[src/rtl/ym_clkgen_bank.sv]
// ym_clkgen_bank
// Clock-enable generator running entirely in the MCLK domain. It provides NCH
// programmable divided clock levels and a selectable dot clock. The dot clock
// can come from one of the channels or from a synchronised external clock.
// From the dot clock it derives edge pulses (c2 rising, c1 falling) and
// alternating half-rate pulses (hc1/hc2). Nothing here is used as a clock.
//
// Ports
//   MCLK       master clock; all registers update on its rising edge
//   rst        synchronous active-high reset
//   ch_en      per-channel run enable
//   period     channel i period in MCLK cycles, field [i*DIVW +: DIVW]
//   high       channel i high time in MCLK cycles, same field layout
//   ext_clk    asynchronous external dot clock
//   dot_ext    dot source request: 1 = ext_clk, 0 = channel dot_ch
//   dot_ch     channel index requested as the dot source
//   hres       half-clock phase resync, sampled on c1
//   clk_out    registered divided clock levels
//   rise/fall  one-cycle pulses on clk_out edges
//   c2/c1      dot clock rising/falling edge pulses
//   hc1/hc2    alternating half-rate pulses
//   dsel_busy  requested dot source differs from the active one
module ym_clkgen_bank #(
    parameter int NCH  = 4,
    parameter int DIVW = 5,
    parameter int CW   = (NCH > 1) ? $clog2(NCH) : 1
) (
    input  logic                 MCLK,
    input  logic                 rst,
    input  logic [NCH-1:0]       ch_en,
    input  logic [NCH*DIVW-1:0]  period,
    input  logic [NCH*DIVW-1:0]  high,
    input  logic                 ext_clk,
    input  logic                 dot_ext,
    input  logic [CW-1:0]        dot_ch,
    input  logic                 hres,
    output logic [NCH-1:0]       clk_out,
    output logic [NCH-1:0]       rise,
    output logic [NCH-1:0]       fall,
    output logic                 c2,
    output logic                 c1,
    output logic                 hc1,
    output logic                 hc2,
    output logic                 dsel_busy
);

    // ------------------------------------------------------------------
    // Divider channels
    // ------------------------------------------------------------------
    genvar gi;
    generate
        for (gi = 0; gi < NCH; gi++) begin : g_ch
            logic [DIVW-1:0] cnt_reg;
            logic [DIVW-1:0] ps_reg;
            logic [DIVW-1:0] hs_reg;
            logic [DIVW-1:0] cnt_next;
            logic [DIVW-1:0] p_in;
            logic [DIVW-1:0] h_in;
            logic            clk_reg;
            logic            clk_d_reg;
            logic            stall;
            logic            wrap;

            assign p_in     = period[gi*DIVW +: DIVW];
            assign h_in     = high[gi*DIVW +: DIVW];
            // Periods below 2 cannot produce a toggling waveform; park them.
            assign stall    = !ch_en[gi] || (ps_reg < DIVW'(2));
            assign wrap     = (cnt_reg == ps_reg - DIVW'(1));
            assign cnt_next = wrap ? '0 : cnt_reg + DIVW'(1);

            always_ff @(posedge MCLK) begin
                if (rst) begin
                    cnt_reg   <= '0;
                    clk_reg   <= 1'b0;
                    clk_d_reg <= 1'b0;
                    ps_reg    <= p_in;
                    hs_reg    <= h_in;
                end else begin
                    clk_d_reg <= clk_reg;
                    if (stall) begin
                        cnt_reg <= '0;
                        clk_reg <= 1'b0;
                        ps_reg  <= p_in;
                        hs_reg  <= h_in;
                    end else begin
                        cnt_reg <= cnt_next;
                        // Shadow registers only take new settings at the
                        // wrap, so a period in flight always completes.
                        if (wrap) begin
                            ps_reg  <= p_in;
                            hs_reg  <= h_in;
                            clk_reg <= (cnt_next < h_in);
                        end else begin
                            clk_reg <= (cnt_next < hs_reg);
                        end
                    end
                end
            end

            assign clk_out[gi] = clk_reg;
            assign rise[gi]    = clk_reg & ~clk_d_reg;
            assign fall[gi]    = ~clk_reg & clk_d_reg;
        end
    endgenerate

    // ------------------------------------------------------------------
    // Dot clock source selection and edge / half-clock generation
    // ------------------------------------------------------------------
    logic          ext_s1_reg;
    logic          ext_s_reg;
    logic          cur_ext_reg;
    logic [CW-1:0] cur_ch_reg;
    logic          dclk_l_reg;
    logic          ph_reg;
    logic          src_ch;
    logic          src;
    logic          req_diff;

    // Out-of-range channel indices read as a constant-low source.
    always_comb begin
        src_ch = 1'b0;
        for (int i = 0; i < NCH; i++) begin
            if (cur_ch_reg == CW'(i)) begin
                src_ch = clk_out[i];
            end
        end
    end

    assign src = cur_ext_reg ? ext_s_reg : src_ch;

    // The channel index is irrelevant while the external source is requested.
    // Comparing against the live request makes a pending switch retarget to
    // whatever is asked for last.
    assign req_diff = (dot_ext != cur_ext_reg) ||
                      (!dot_ext && (dot_ch != cur_ch_reg));
    assign dsel_busy = req_diff;

    always_ff @(posedge MCLK) begin
        if (rst) begin
            ext_s1_reg  <= 1'b0;
            ext_s_reg   <= 1'b0;
            cur_ext_reg <= dot_ext;
            cur_ch_reg  <= dot_ch;
            dclk_l_reg  <= 1'b0;
            ph_reg      <= 1'b0;
        end else begin
            ext_s1_reg <= ext_clk;
            ext_s_reg  <= ext_s1_reg;
            dclk_l_reg <= src;
            // Switch only while the old source has rested low for a full
            // cycle, so no truncated high phase reaches c1/c2. A source that
            // never stays low for two consecutive cycles holds off the switch.
            if (req_diff && !src && !dclk_l_reg) begin
                cur_ext_reg <= dot_ext;
                cur_ch_reg  <= dot_ch;
            end
            if (c1) begin
                ph_reg <= hres ? 1'b0 : ~ph_reg;
            end
        end
    end

    assign c2  = src & ~dclk_l_reg;
    assign c1  = ~src & dclk_l_reg;
    assign hc1 = c2 & ~ph_reg;
    assign hc2 = c2 & ph_reg;

endmodule

[config.mk]
export PLATFORM = ihp-sg13g2
export DESIGN_NAME = ym_clkgen_bank
export DESIGN_NICKNAME = d
export VERILOG_FILES = /design/src/rtl/ym_clkgen_bank.sv
export SDC_FILE = /design/constraint.sdc
export NUM_CORES = 1
export LEC_CHECK = 0
export BUFFER_PORTS_ARGS = -buffer_cell sg13g2_buf_4
export CORE_ASPECT_RATIO = 0.7
export CORE_MARGIN = 25
export CORE_UTILIZATION = 62
export DETAILED_ROUTE_END_ITERATION = 10
export GPL_ROUTABILITY_DRIVEN = 0
export HOLD_SLACK_MARGIN = 0.03
export PLACE_DENSITY = 0.93
export SLEW_MARGIN = 10
export SYNTH_ARGS = -nofsm -noshare
export SYNTH_HDL_FRONTEND = slang
export SYNTH_SLANG_ARGS = --single-unit
[constraint.sdc]
create_clock -name MCLK -period 2.54 [get_ports MCLK]
set_input_delay 0.508 -clock MCLK [delete_from_list [all_inputs] [get_ports MCLK]]
set_output_delay 0.508 -clock MCLK [all_outputs]
set_load 0.005 [all_outputs]
[ihp-sg13g2_excerpts/config.mk]
# Some lines of ihp-sg13g2/config.mk
# A value set with ?= is a default, which the design's own settings replace.
export DONT_USE_CELLS += \
sg13g2_lgcp_1 \
sg13g2_sighold \
sg13g2_slgcp_1 \
sg13g2_dfrbp_2
export IO_PLACER_V ?= Metal2
export IO_PLACER_H ?= Metal3
export CORE_MARGIN ?= 17.5
export PLACE_DENSITY ?= 0.65
export MIN_ROUTING_LAYER    ?= Metal2
export MAX_ROUTING_LAYER    ?= Metal5
[ihp-sg13g2_excerpts/tech.lef]
# Some lines of ihp-sg13g2/lef/sg13g2_tech.lef
LAYER Metal2
  TYPE ROUTING ;
  DIRECTION VERTICAL ;
  PITCH 0.48 ;
  WIDTH 0.20 ;
END Metal2
LAYER Metal3
  TYPE ROUTING ;
  DIRECTION HORIZONTAL ;
  PITCH 0.42 ;
  WIDTH 0.20 ;
END Metal3
LAYER Metal4
  TYPE ROUTING ;
  DIRECTION VERTICAL ;
  PITCH 0.48 ;
  WIDTH 0.20 ;
END Metal4
LAYER Metal5
  TYPE ROUTING ;
  DIRECTION HORIZONTAL ;
  PITCH 0.42 ;
  WIDTH 0.20 ;
END Metal5
# Some lines of ihp-sg13g2/lef/sg13g2_stdcell.lef
SITE CoreSite
  CLASS CORE ;
  SIZE 0.48 BY 3.78 ;
END CoreSite
[ihp-sg13g2_excerpts/setRC.tcl]
# Some lines of ihp-sg13g2/setRC.tcl
# kohm/um and pF/um, for estimates until the routed wires are extracted.
set_layer_rc -layer Metal2 -resistance 2.53519E-03 -capacitance 1.69121E-04
set_layer_rc -layer Metal3 -resistance 1.54329E-03 -capacitance 1.82832E-04
set_layer_rc -layer Metal4 -resistance 6.31424E-04 -capacitance 1.66454E-04
set_layer_rc -layer Metal5 -resistance 6.84051E-04 -capacitance 8.57431E-05
set_wire_rc -signal -resistance 2.07259E-03 -capacitance 1.73072E-04
set_wire_rc -clock -resistance 2.48603E-03 -capacitance 1.44812E-04
[ihp-sg13g2_excerpts/cells.lib]
/* An excerpt, not the whole library; the values are those that the flow read. It holds, for a
   selection of cell families, the type with the most total area after synthesis of the first run.
   Some cells of the worst setup path after synthesis of the first run are included. Delay tables
   are given for some arcs of that path, cut to the rows and columns near its slews and loads. Where
   several tables fit an arc's edges, the slowest sets its delay; tables that set no delay on this
   path are left out. Everything else is left out. */
/* ihp-sg13g2/lib/sg13g2_stdcell_typ_1p20V_25C.lib */
library (sg13g2_stdcell_typ_1p20V_25C) {
  delay_model : table_lookup;
  capacitive_load_unit (1,pf);
  leakage_power_unit : "1pW";
  time_unit : "1ns";
  voltage_unit : "1V";
  nom_temperature : 25;
  nom_voltage : 1.2;
  operating_conditions (sg13g2_stdcell_typ_1p20V_25C) {
    process : 1;
    temperature : 25;
    voltage : 1.2;
  }
  lu_table_template (TIMING_DELAY_7x7ds1) {
    variable_1 : input_net_transition;
    variable_2 : total_output_net_capacitance;
  }
  cell (sg13g2_a21oi_1) {
    area : 9.072;
    pin (Y) {
      direction : "output";
      function : "!((A1*A2)+B1)";
      max_capacitance : 0.3;
      timing () {
        related_pin : "A2";
        timing_sense : negative_unate;
        timing_type : combinational;
        cell_rise (TIMING_DELAY_7x7ds1) {
          index_1 ("0.0186, 0.0966");
          index_2 ("0.001, 0.0234, 0.039");
          values ( \
            "0.0549455, 0.186451, 0.276798", \
            "0.0831245, 0.219637, 0.310125" \
          );
        }
      }
      timing () {
        related_pin : "B1";
        timing_sense : negative_unate;
        timing_type : combinational;
        when : "(A1 * !A2)";
        cell_fall (TIMING_DELAY_7x7ds1) {
          index_1 ("0.0966, 0.174, 0.3294");
          index_2 ("0.001, 0.0234");
          values ( \
            "0.0440485, 0.120523", \
            "0.0556424, 0.155019", \
            "0.0705636, 0.206756" \
          );
        }
      }
    }
    pin (A1) {
      direction : "input";
      capacitance : 0.00301392;
    }
    pin (A2) {
      direction : "input";
      capacitance : 0.00304949;
    }
    pin (B1) {
      direction : "input";
      capacitance : 0.00287829;
    }
  }
  cell (sg13g2_buf_8) {
    area : 23.5872;
    cell_leakage_power : 692.69;
    pin (X) {
      direction : "output";
      function : "A";
      max_capacitance : 2.4;
    }
    pin (A) {
      direction : "input";
      capacitance : 0.00856578;
    }
  }
  cell (sg13g2_dfrbpq_1) {
    area : 48.9888;
    cell_leakage_power : 510.516;
    pin (Q) {
      direction : "output";
      function : "IQ";
      max_capacitance : 0.3;
    }
    pin (CLK) {
      direction : "input";
      capacitance : 0.00276968;
    }
    pin (D) {
      direction : "input";
      capacitance : 0.00141962;
    }
    pin (RESET_B) {
      direction : "input";
      capacitance : 0.00508666;
    }
    ff (IQ,IQN) {
      clear : "RESET_B'";
      clocked_on : "CLK";
      next_state : "D";
    }
  }
  cell (sg13g2_mux2_1) {
    area : 18.144;
    cell_leakage_power : 246.339;
    pin (X) {
      direction : "output";
      function : "(!S*A0)+(S*A1)";
      max_capacitance : 0.3;
      timing () {
        related_pin : "S";
        timing_sense : negative_unate;
        timing_type : combinational;
        when : "(A0 * !A1)";
        cell_fall (TIMING_DELAY_7x7ds1) {
          index_1 ("0.0966, 0.174");
          index_2 ("0.001, 0.0234");
          values ( \
            "0.171992, 0.237997", \
            "0.193266, 0.259153" \
          );
        }
      }
    }
    pin (A0) {
      direction : "input";
      capacitance : 0.00278055;
    }
    pin (A1) {
      direction : "input";
      capacitance : 0.00288461;
    }
    pin (S) {
      direction : "input";
      capacitance : 0.00505031;
    }
  }
  cell (sg13g2_nor2b_1) {
    area : 9.072;
    cell_leakage_power : 130.258;
    pin (Y) {
      direction : "output";
      function : "!(A+!B_N)";
      max_capacitance : 0.3;
      timing () {
        related_pin : "B_N";
        timing_sense : positive_unate;
        timing_type : combinational;
        cell_fall (TIMING_DELAY_7x7ds1) {
          index_1 ("0.0186, 0.0966");
          index_2 ("0.001, 0.0234, 0.039");
          values ( \
            "0.0589287, 0.112919, 0.147915", \
            "0.0923238, 0.147495, 0.182569" \
          );
        }
      }
    }
    pin (A) {
      direction : "input";
      capacitance : 0.00292348;
    }
    pin (B_N) {
      direction : "input";
      capacitance : 0.00226593;
    }
  }
  cell (sg13g2_nor4_1) {
    area : 10.8864;
    pin (Y) {
      direction : "output";
      function : "!(A+B+C+D)";
      max_capacitance : 0.3;
      timing () {
        related_pin : "C";
        timing_sense : negative_unate;
        timing_type : combinational;
        cell_rise (TIMING_DELAY_7x7ds1) {
          index_1 ("0.0186, 0.0966, 0.174");
          index_2 ("0.001, 0.0234");
          values ( \
            "0.0976314, 0.364548", \
            "0.121566, 0.390387", \
            "0.138547, 0.414868" \
          );
        }
      }
    }
    pin (A) {
      direction : "input";
      capacitance : 0.00298675;
    }
    pin (B) {
      direction : "input";
      capacitance : 0.003003;
    }
    pin (C) {
      direction : "input";
      capacitance : 0.00297233;
    }
    pin (D) {
      direction : "input";
      capacitance : 0.00283259;
    }
  }
  cell (sg13g2_xor2_1) {
    area : 14.5152;
    cell_leakage_power : 184.817;
    pin (X) {
      direction : "output";
      function : "(A^B)";
      max_capacitance : 0.3;
      timing () {
        related_pin : "B";
        timing_sense : positive_unate;
        timing_type : combinational;
        when : "!A";
        cell_fall (TIMING_DELAY_7x7ds1) {
          index_1 ("0.0186, 0.0966");
          index_2 ("0.001, 0.0234, 0.039");
          values ( \
            "0.0809645, 0.141876, 0.177067", \
            "0.112178, 0.174534, 0.210026" \
          );
        }
      }
    }
    pin (A) {
      direction : "input";
      capacitance : 0.00574527;
    }
    pin (B) {
      direction : "input";
      capacitance : 0.00513561;
    }
  }
}
## Yosys cells after proc, flatten, opt, wreduce, memory -nomap -nowiden

Cells that the tools add are included.

| storage, ports and cells | value |
|---|---|
| register bits | 75 |
| output and inout bits | 17 |

| operators by class | value |
|---|---|
| bitwise gates (word level) | 23 |
| add/sub/neg operators | 8 |
| eq/ne operators | 9 |
| reduce and logical (&&, ||, !) cells | 25 |
| muxes and demuxes | 42 |
| order comparisons | 12 |

Operator list:

| kind | count |
|---|---|
| 2-to-1 mux 5 bit | 28 |
| < comparator 5 bit | 8 |
| adder 5 x 1 -> 5 bit (second input constant) | 4 |
| equality test 5 bit | 4 |
| < comparator 5 x 2 -> 1 bit (second input constant) | 4 |
| subtractor 5 x 1 -> 5 bit (second input constant) | 4 |
| AND 1 bit | 12 |
| 2-to-1 mux 1 bit | 12 |
| nonzero test 3 bit | 4 |
| NOT 1 bit | 11 |
| OR reduction 2 bit | 4 |
| logical NOT 1 bit | 7 |
| logical OR 1 bit | 5 |
| equality test 2 bit (second input constant) | 2 |
| 2-to-1 mux 2 bit | 2 |
| logical AND 1 bit | 3 |
| equality test 2 x 1 -> 1 bit (second input constant) | 1 |
| logical NOT 2 bit | 1 |
| inequality test 2 bit | 1 |
| nonzero test 2 bit | 1 |
| inequality test 1 bit | 1 |

## Longest topological paths before layout

Gate-level depths: netlist of the first run.

| logic depth | value |
|---|---|
| depth in word-level cells | 11 |
| gate-level depth with buffers | 10 |
| depth with buffers taken out | 7 |

## Least setup slack after synthesis of the first run

No wires, ideal clock.

| timing | value |
|---|---|
| path type | in2reg |
| start | input dot_ch[0] |
| end | register cur_ch_reg[1] |
| setup slack | 1.217 ns |
| data required time | 2.418 ns |
| arrival | 1.201 ns |
| cell stages on the path | 6 |
| cells stage by stage | xor2_1 -> nor4_1 -> a21oi_1 -> nor2b_1 -> a21oi_1 -> mux2_1 |

| on the way | value |
|---|---|
| word-level cells in the longest chain between the ends | 6 |

Ends and longest elaborated chain:

| element | line | RTL |
|---|---|---|
| from (decl) | 35 | `input logic [CW-1:0] dot_ch,` |
| inequality test 2 bit | 135 | `(!dot_ext && (dot_ch != cur_ch_reg));` |
| logical AND 1 bit | 135 |  |
| logical OR 1 bit | 134 | `assign req_diff = (dot_ext != cur_ext_reg) \|\|` |
| net dsel_busy | 44 | `output logic dsel_busy` |
| logical AND 1 bit (2 in series) | 153 | `if (req_diff && !src && !dclk_l_reg) begin` |
| nonzero test 2 bit (no source line) | n/a |  |
| to (signal assigned) | 143 | `cur_ch_reg <= dot_ch;` |
| to (signal assigned) | 155 | `cur_ch_reg <= dot_ch;` |
| to (decl) | 112 | `logic [CW-1:0] cur_ch_reg;` |

The timed path passes the listed nets, and every way through them passes these cells.
A chain may end at the register's enable or synchronous reset.

## Worst setup path after layout of the first run

| timing | value |
|---|---|
| start | register cur_ch_reg[1] |
| end | output c1 |

| on the way | value |
|---|---|
| word-level cells in the longest chain between the ends | 8 |

Ends and longest elaborated chain:

| element | line | RTL |
|---|---|---|
| logical NOT 2 bit | 123 | `if (cur_ch_reg == CW'(i)) begin` |
| 2-to-1 mux 1 bit (3 in series) | 123 |  |
| 2-to-1 mux 1 bit (*) | 123 |  |
| 2-to-1 mux 1 bit (*) | 129 | `assign src = cur_ext_reg ? ext_s_reg : src_ch;` |
| NOT 1 bit (*) | 164 | `assign c1 = ~src & dclk_l_reg;` |
| AND 1 bit (*) | 164 |  |
| to (decl) | 41 | `output logic c1,` |

Mark *: on every way between the ends. The rest lies on a longest branch, timed or not.

## Cells and area after synthesis of the first run, for the excerpt's cell types

Instances and area:

| cell type | count | total area (sq um) |
|---|---|---|
| dfrbpq_1 | 75 | 3674.2 |
| mux2_1 | 40 | 725.8 |
| nor2b_1 | 31 | 281.2 |
| xor2_1 | 17 | 246.8 |
| buf_8 | 10 | 235.9 |
| a21oi_1 | 24 | 217.7 |
| nor4_1 | 12 | 130.6 |
| other types (30) | 206 | 2142.6 |
| all cells | 415 | 7654.8 |

## Slew, load and delay along the worst setup path after synthesis of the first run

No wires, ideal clock.

| launch | value |
|---|---|
| path type | in2reg |
| arrival at the input port | 0.5080 ns |

Arc by arc:

| cell type | arc | edge in and out | input transition (ns) | load capacitance (pF) | cell delay (ns) | output arrival (ns) |
|---|---|---|---|---|---|---|
| xor2_1 | B->X | fall->fall | 0.0000 | 0.0030 | 0.0788 | 0.5868 |
| nor4_1 | C->Y | fall->rise | 0.0434 | 0.0030 | 0.1285 | 0.7153 |
| a21oi_1 | B1->Y | rise->fall | 0.1146 | 0.0072 | 0.0695 | 0.7849 |
| nor2b_1 | B_N->Y | fall->fall | 0.0663 | 0.0030 | 0.0842 | 0.8691 |
| a21oi_1 | A2->Y | fall->rise | 0.0251 | 0.0153 | 0.1414 | 1.0105 |
| mux2_1 | S->X | rise->fall | 0.1578 | 0.0014 | 0.1901 | 1.2006 |

| at the end point | value |
|---|---|
| arrival | 1.2006 ns |
| data required time | 2.4181 ns |
| setup slack | 1.2174 ns |

==> metrics.cfg, run 1 <==
[logic_synthesis]
yosysSeqAreaShare_pct = 48.0
syn_area_mm2 = 0.00765
ys.flop_type = dfrbpq_1
ys_types = 37
yosys_register_bits = 75
synth_area_per_cell_um2 = 18.4
ys_warn_count = 1
syn-instance-count = 415

[clock_network]
root_buffer = buf_4
cts_made_buffers = 17
cts.sinks = 75
h-tree-depth = 4
cts_hold_buf = 0
cts_tree = done
cts.path.max_buffers = 2
path_clk_slew_ns = 0.03
ctsResizeCount = 0
clkLatencyLatePin_ns = 0.33
cts_setup_buffers = 0

[power]
leakagePower_uw = 0.243
p_sw_uw = 489
ir_worst_vdd_v = 0.0105
intPower_uw = 2330
clkPwrFrac_pct = 28.0
cellPowerDensity_mw_per_mm2 = 306
power.share.switching_pct = 17.4
p_comb_share_pct = 10.4
power_frac_seq_pct = 61.6

[sta]
fin_skew_ns = 0.00445
setup_viol = 0
finalHoldViolations = 0
slew_headroom_pct = 88.9
finalMaxSlewViolations = 0
layout_min_cycle_time_ns = 1.87
worst_pin_slew_ns = 0.278
period_share_pct = 73.8
grt_setup_unrepaired = false
drv_fanout = 1
final.setup.tns_ns = 0
max_freq_mhz = 534

[finish]
final_area_mm2 = 0.00920
synthToLayoutAreaGrowth_pct = 20.1
fin_nets = 610
antenna-diode-count = 0
final_util_pct = 76.8
nFillCells = 488
drive_gt1_share_pct = 17.6

[grt]
grt.overflow.total = 0
grt_pass1_wl_um = 21600
gr-usage-all-layers_pct = 7.28
grt_max_degree = 17
grt_pass1_vias = 3348
antenna_found_initial = 0

[worst_setup_path]
cpPeakStageDelay_ns = 0.25
startpoint_type = flip-flop
required_ns = 2.03
crit_fanout = 5
critical_path.slowest_cell = mux4_1
critPathArrivalTime_ns = 1.37
crit_path_end_kind = output port
crit_chain = mux4_1 > nor2b_1 > a21oi_1 > and2_1 > buf_4
path_class = flip-flop to output port

[placement]
numPortBuffers = 67
hpwl_um = 10900
placed_area_mm2 = 0.00878

[routing]
wl_per_cell_um = 24.2
drc = 0
vias = 3263
drt-total-wl_um = 13600
ant_nets = 0
firstDrtPassIters = 4
drt_iter0_markers = 304
avgViaCountPerCell = 5.81

[job]
cap_viol_max_count = 0

[min_path]
hp-class = flip-flop to flip-flop

[outcome]
violations = fanout limit
status = finished with violations

[floorplan]
fp-row-count = 24
fp.coreArea_mm2 = 0.0120
die_h_um = 143
io_pins = 68
die_x_um = 183
taps = 0
initial_core_util_pct = 63.9
die_area_mm2 = 0.0261

[final timing paths]
path / slack, ns / depth (start not counted) / startpoint / to
worst max-delay path: 0.67 / 5 / cur_ch_reg[1] / c1
worst min-delay path: 0.26 / 1 / ext_s1_reg / ext_s_reg
worst max register to register: 0.87 / 8 / g_ch[2].cnt_reg[1] / g_ch[2].ps_reg[1]
worst min register to register: 0.26 / 1 / ext_s1_reg / ext_s_reg
[area by class of cell]
cell class	count	area (µm²)	area share, %
flip-flops and latches	75	3670	40.0
clock inverters	5	27.2	0.296
tie cells	75	544	5.92
clock buffers	17	392	4.26
multi-input cells	300	3440	37.5
repair buffers	76	1040	11.3
inverters	14	76.2	0.829
[logic make-up (layout without fill, tap and decap cells)]
logic type             count (synthesis)  in the layout  share of synthesized area [%]
XOR/XNOR                              31             31                           5.88
buffers and inverters                 39            112                           6.92
other                                  1             75                         0.0948
flip-flops                            75             75                           48.0
AND/OR/NAND/NOR                      161            161                           19.5
multiplexers                          46             46                           11.3
AO/OA/AOI/OAI                         62             62                           8.32
[worst max-delay path: cells and delay by family, from the launching register on]
kind,cells,cell delay (ns)
buffers and inverters,1,0.11
AND/OR/NAND/NOR,2,0.26
flip-flops,1,0.22
multiplexers,1,0.25
AO/OA/AOI/OAI,1,0.20
[power groups by stage]
stage / logic (µW) / clock network (µW) / registers, µW
6_report: 293 / 788 / 1740
5_1_grt: 322 / 856 / 1750
4_1_cts: 293 / 806 / 1740
3_5_place_dp: 290 / 0 / 1750
3_3_place_gp: 276 / 0 / 1750
2_1_floorplan: 225 / 0 / 1720
[metal layers]
metal   vias to the layer above  part of all wire, %  wire length [µm]  global-route usage [%]
Metal5                        -                0.029                 4                       0
Metal4                        2                  3.2               439                   0.248
Metal3                       93                   41              5560                    10.5
Metal2                     1447                   56              7570                    19.6
Metal1                     1721                    -                 -                       -
[cell usage in the layout (no fill, tap or decap), types with 9 or more instances in the layout]
master,netlist,final
nand3_1,11,11
tiehi,1,75
a21oi_1,24,24
nand2b_1,15,15
buf_8,10,16
a221oi_1,10,10
xor2_1,17,17
dfrbpq_1,75,75
mux2_1,40,40
buf_1,7,9
nor2b_1,31,31
buf_4,4,68
nor2_1,26,26
inv_1,14,19
nand2_1,16,16
nor4_1,12,12
nor3_1,16,16
xnor2_1,14,14
o21ai_1,20,20
[synthesized netlist by cell type (5+ instances only)]
| library cell | n | area (µm²) |
|---|---|---|
| buf_1 | 7 | 50.8 |
| a21oi_1 | 24 | 218 |
| nand2b_1 | 15 | 136 |
| mux2_1 | 40 | 726 |
| xor2_1 | 17 | 247 |
| nor2_1 | 26 | 189 |
| a221oi_1 | 10 | 145 |
| nand3_1 | 11 | 99.8 |
| nor4_1 | 12 | 131 |
| nor2b_1 | 31 | 281 |
| nor3_1 | 16 | 145 |
| buf_8 | 10 | 236 |
| xnor2_1 | 14 | 203 |
| and2_1 | 6 | 54.4 |
| inv_1 | 14 | 76.2 |
| mux2_2 | 5 | 99.8 |
| nand2_1 | 16 | 116 |
| a22oi_1 | 5 | 54.2 |
| o21ai_1 | 20 | 181 |
| dfrbpq_1 | 75 | 3670 |
[stage by stage]
step	setup WS, ns	hold WS (ns)	cells	power, µW
after global placement	0.917	0.249	540	2020
after CTS	0.666	0.267	562	2840
after detailed placement	0.904	0.254	540	2040
final	0.666	0.263	562	2820
after global routing	0.580	0.267	562	2920
after floorplan	1.22	0.246	489	1950
(Power assumes the default switching activity.)
==> run 2, diff against run 1 <==
Settings changed: ABC_AREA set to 1, CORE_UTILIZATION 62 to 58, PLACE_DENSITY 0.93 to 0.87.
Clock period 2.54 ns to 1.8 ns, I/O delays scaled along.
==> metrics.cfg, run 2 <==
[logic_synthesis]
ys_top_cells_by_count = nand2_1 (100), dfrbpq_1 (75), inv_1 (61), nor2_1 (61), o21ai_1 (41)
netlist.area_leader.share_pct = 46.1
yosys_register_bits = 75
ys_warn_count = 1
yosysSeqAreaShare_pct = 46.1
synth_area_per_cell_um2 = 14.6
synth_area_leaders = dfrbpq_1 (46%), nand2_1 (9.1%), nor2_1 (5.6%), xnor2_1 (5.3%), o21ai_1 (4.7%)
ys.flop_type = dfrbpq_1
yosysTopAreaCell = dfrbpq_1
syn-instance-count = 546
syn_area_mm2 = 0.00796
yosysMostFrequentCell = nand2_1
ys_types = 33

[outcome]
violations = fanout limit
status = finished with violations

[routing]
wl_metal4_um = 352
wl_per_cell_um = 20.2
route.metal3.wl_um = 5980
wl_metal2_um = 7950
drc = 0
vias = 3695
firstDrtPassIters = 6
drt-total-wl_um = 14300
avgViaCountPerCell = 5.23
drt_iter0_markers = 305
ant_nets = 0

[finish]
layout_commonest_cell = nand2_1
final_cells = 707
layout_common_cells = nand2_1 (100), dfrbpq_1 (75), tiehi (75), buf_4 (67), inv_1 (66)
synthToLayoutAreaGrowth_pct = 27.8
antenna-diode-count = 0
drive_gt1_share_pct = 19.8
fin_nets = 755
final_area_mm2 = 0.0102

[sta]
final.setup.tns_ns = 0
grt_setup_unrepaired = false
finalMaxSlewViolations = 0
worst_pin_slew_ns = 0.235
fin_skew_ns = 0.00409
setup_viol = 0
finalHoldViolations = 0
period_share_pct = 90.3
max_freq_mhz = 616
slew_headroom_pct = 90.6
layout_min_cycle_time_ns = 1.62
drv_fanout = 1

[placement]
hpwl_um = 11500
dp_cells = 685
placed_area_mm2 = 0.00940
numPortBuffers = 67

[clock_network]
cts.sinks = 75
path_clk_slew_ns = 0.03
cts_hold_buf = 0
cts_setup_buffers = 0
cts_tree = done
h-tree-depth = 4
cts_made_buffers = 17
clkLatencyLatePin_ns = 0.29
cts.path.max_buffers = 2
root_buffer = buf_8
ctsResizeCount = 0

[floorplan]
fp.coreArea_mm2 = 0.0132
fp-row-count = 25
initial_core_util_pct = 60.5
die_x_um = 190
io_pins = 68
taps = 0
die_area_mm2 = 0.0281
die_h_um = 148

[min_path]
min_path_cells = 2
hp-class = input pin to flip-flop

[grt]
grt_max_degree = 17
antenna_found_initial = 0
grt_pass1_wl_um = 23400
grt_pass1_vias = 3864
gr-usage-all-layers_pct = 7.15
grt.overflow.total = 0

[worst_setup_path]
reg2reg_slack_ns = 0.27
reg2reg_depth = 8
path_class = flip-flop to output port
critPathArrivalTime_ns = 1.26
startpoint = cur_ch_reg[1]
worstReg2RegEnd = g_ch[3].ps_reg[4]
required_ns = 1.44
startpoint_type = flip-flop
crit_end = hc2
crit_fanout = 5
regToRegStartpoint = g_ch[3].ps_reg[1]
crit_path_end_kind = output port

[power]
cellPowerDensity_mw_per_mm2 = 487
leakagePower_uw = 0.259
total_power_uw = 4960
ir_worst_vdd_v = 0.00940

[job]
cap_viol_max_count = 0

run 2: cell count changes after synthesis, sizes merged, moves of 10 or more:
| cell | delta |
|---|---|
| o21ai | +21 |
| nor2 | +46 |
| nor2b | -18 |
| inv | +51 |
| mux2 | -29 |
| nor4 | -10 |
| xnor2 | +15 |
| nand2 | +111 |
| xor2 | -11 |
run 2: area by class of cell:
cell class	count	area [µm²]
Sequential cell	75	3670
Tie cell	75	544
Clock buffer	17	749
Fill cell	580	2980
Inverter	65	361
Timing Repair Buffer	81	1070
Clock inverter	5	27.2
Multi-Input combinational cell	389	3750
run 2: layer usage:
metal	share of wire [%]	track usage (%)	up-vias
Metal5	0	0	-
Metal4	2.5	0.160	0
Metal3	42	11.1	75
Metal2	56	18.2	1588
Metal1	-	-	2032
run 2: how the worst min path moves through the flow:
| stage | start | end | slack, ns |
|---|---|---|---|
| detailed placement | ext_s1_reg | ext_s_reg | 0.25 |
| finish | ext_clk | ext_s1_reg | 0.22 |
| global placement | ext_s1_reg | ext_s_reg | 0.25 |
| floorplan | ext_s1_reg | ext_s_reg | 0.25 |
| global route | ext_clk | ext_s1_reg | 0.21 |
| CTS | ext_clk | ext_s1_reg | 0.21 |
run 2: logic make-up after synthesis:
logic type | count (synthesis) | synth area share [%]
xor+xnor | 35 | 6.38
flops | 75 | 46.1
compound gates | 69 | 8.40
buf+inv | 81 | 6.72
simple gates | 269 | 28.6
mux | 16 | 3.65
other cells | 1 | 0.0911
run 2: where the power goes:
part	switching, µW	internal (µW)
clock network	548	1340
registers	73.4	2400
logic	317	283
run 2: stage by stage:
stage               util [%]  hold WS, ns  worst slack (ns)
floorplan                  -        0.246             0.557
global placement        71.5        0.249             0.360
detailed placement      71.5        0.253             0.302
CTS                     77.4        0.214             0.156
global route            77.4        0.213            0.0272
finish                  77.4        0.224             0.175
run 2: worst max-delay path, stage by stage (launching register included):
cell and delay (ns):
dfrbpq_1 0.23, inv_1 0.09, a21oi_1 0.09, o21ai_1 0.06, nand3_1 0.05, o21ai_1 0.09, nor2_1 0.14, inv_1 0.07
nor2b_1 0.07, buf_4 0.10
==> run 3, diff against run 2 <==
Settings changed: CTS_BUF_LIST set to sg13g2_buf_16.
==> metrics.cfg, run 3 (synthesized netlist as in run 2, its figures left out) <==
[worst_setup_path]
required_ns = 1.44
crit_fanout = 5
regToRegStartpoint = g_ch[3].ps_reg[1]
crit_chain = inv_1 > a21oi_1 > o21ai_1 > nand3_1 > o21ai_1 > nor2_1 > inv_1 > nor2b_1 > buf_4
critPathArrivalTime_ns = 1.18
path_class = flip-flop to output port
cpLargestDelayFamily = buffers and inverters
crit_path_end_kind = output port
crit_buf_inv = 3
cpPeakStageDelay_ns = 0.22
reg2reg_depth = 8
worstReg2RegEnd = g_ch[3].ps_reg[4]
startpoint_type = flip-flop
reg2reg_slack_ns = 0.26
critical_path.slowest_cell = dfrbpq_1

[finish]
final_util_pct = 77.5
fin_nets = 755
nFillCells = 577
multi_input_area_mm2 = 0.00375
synthToLayoutAreaGrowth_pct = 28.1
layout_commonest_cell = nand2_1
drive_gt1_share_pct = 19.8
final_area_mm2 = 0.0102
antenna-diode-count = 0
layout_common_cells = nand2_1 (100), dfrbpq_1 (75), tiehi (75), buf_4 (67), inv_1 (66)
seqCellArea_mm2 = 0.00367

[floorplan]
die_h_um = 148
fp-row-count = 25
die_x_um = 190
taps = 0
fp.coreArea_mm2 = 0.0132
initial_core_util_pct = 60.5
io_pins = 68
die_area_mm2 = 0.0281

[outcome]
violations = fanout limit
status = finished with violations

[clock_network]
cts_tree = done
cts_hold_buf = 0
clkLatencyLatePin_ns = 0.21
root_buffer = buf_16
h-tree-depth = 4
cts.sinks = 75
cts.path.max_buffers = 2
ctsResizeCount = 0
path_clk_slew_ns = 0.02
cts_made_buffers = 17
cts_setup_buffers = 0

[grt]
gr-usage-all-layers_pct = 7.14
antenna_found_initial = 0
grt_pass1_wl_um = 23400
grt_max_degree = 17
grt_pass1_vias = 3864
grt.overflow.total = 0

[routing]
drc = 0
firstDrtPassIters = 4
drt_iter0_markers = 305
wl_per_cell_um = 20.2
ant_nets = 0
avgViaCountPerCell = 5.23
drt-total-wl_um = 14300
vias = 3699

[placement]
post-place-ws_ns = 0.302
placed_area_mm2 = 0.00940
hpwl_um = 11500
numPortBuffers = 67

[sta]
finalMaxSlewViolations = 0
worst_pin_slew_ns = 0.238
final.setup.tns_ns = 0
layout_min_cycle_time_ns = 1.54
period_share_pct = 85.7
drv_fanout = 1
fin_skew_ns = 0.00413
finalHoldViolations = 0
grt_setup_unrepaired = false
setup_viol = 0
slew_headroom_pct = 90.5
max_freq_mhz = 648
worst_slack_ns = 0.257

[power]
ir_worst_vdd_v = 0.00938
leakagePower_uw = 0.258
cellPowerDensity_mw_per_mm2 = 490
total_power_uw = 4990

[min_path]
whs_endpoint = ext_s_reg
hold_path.startpoint = ext_s1_reg
min_path_cells = 1
hp-class = flip-flop to flip-flop

[job]
cap_viol_max_count = 0

[run 3: changes by cell type in the layout (fill, tap and decap cells not counted)]
cell and delta:
buf_16 +1, buf_8 -1
[run 3: per-stage QoR]
| stage | hold slack (ns) | cells |
|---|---|---|
| 3_3_place_gp | 0.249 | 685 |
| 5_1_grt | 0.267 | 707 |
| 6_report | 0.259 | 707 |
| 3_5_place_dp | 0.253 | 685 |
| 4_1_cts | 0.266 | 707 |
| 2_1_floorplan | 0.246 | 620 |
[run 3: layer usage]
metal / routed length, µm / GRT usage (%)
Metal5: 0 / 0
Metal4: 363 / 0.160
Metal3: 6000 / 11.0
Metal2: 7910 / 18.2
[run 3: worst max path at each step]
stage	start	to	slack [ns]	cells after the start
detailed placement	rst	g_ch[0].ps_reg[1]	0.30	6
global placement	rst	g_ch[0].ps_reg[3]	0.36	6
global route	cur_ch_reg[1]	hc2	0.11	9
floorplan	rst	g_ch[2].hs_reg[3]	0.56	8
CTS	cur_ch_reg[1]	hc2	0.24	9
finish	cur_ch_reg[1]	hc2	0.26	9
[run 3: cell type report]
cell class	count	share of cell area, %
Timing Repair Buffer	81	10.5
Clock inverter	5	0.267
Multi-Input combinational cell	389	36.7
Inverter	65	3.54
Clock buffer	17	7.56
Sequential cell	75	36.0
Tie cell	75	5.34
[run 3: where the power goes]
group          switching, µW  internal (µW)
clock                    546           1370
sequential              73.6           2410
combinational            317            283
total                    936           4060
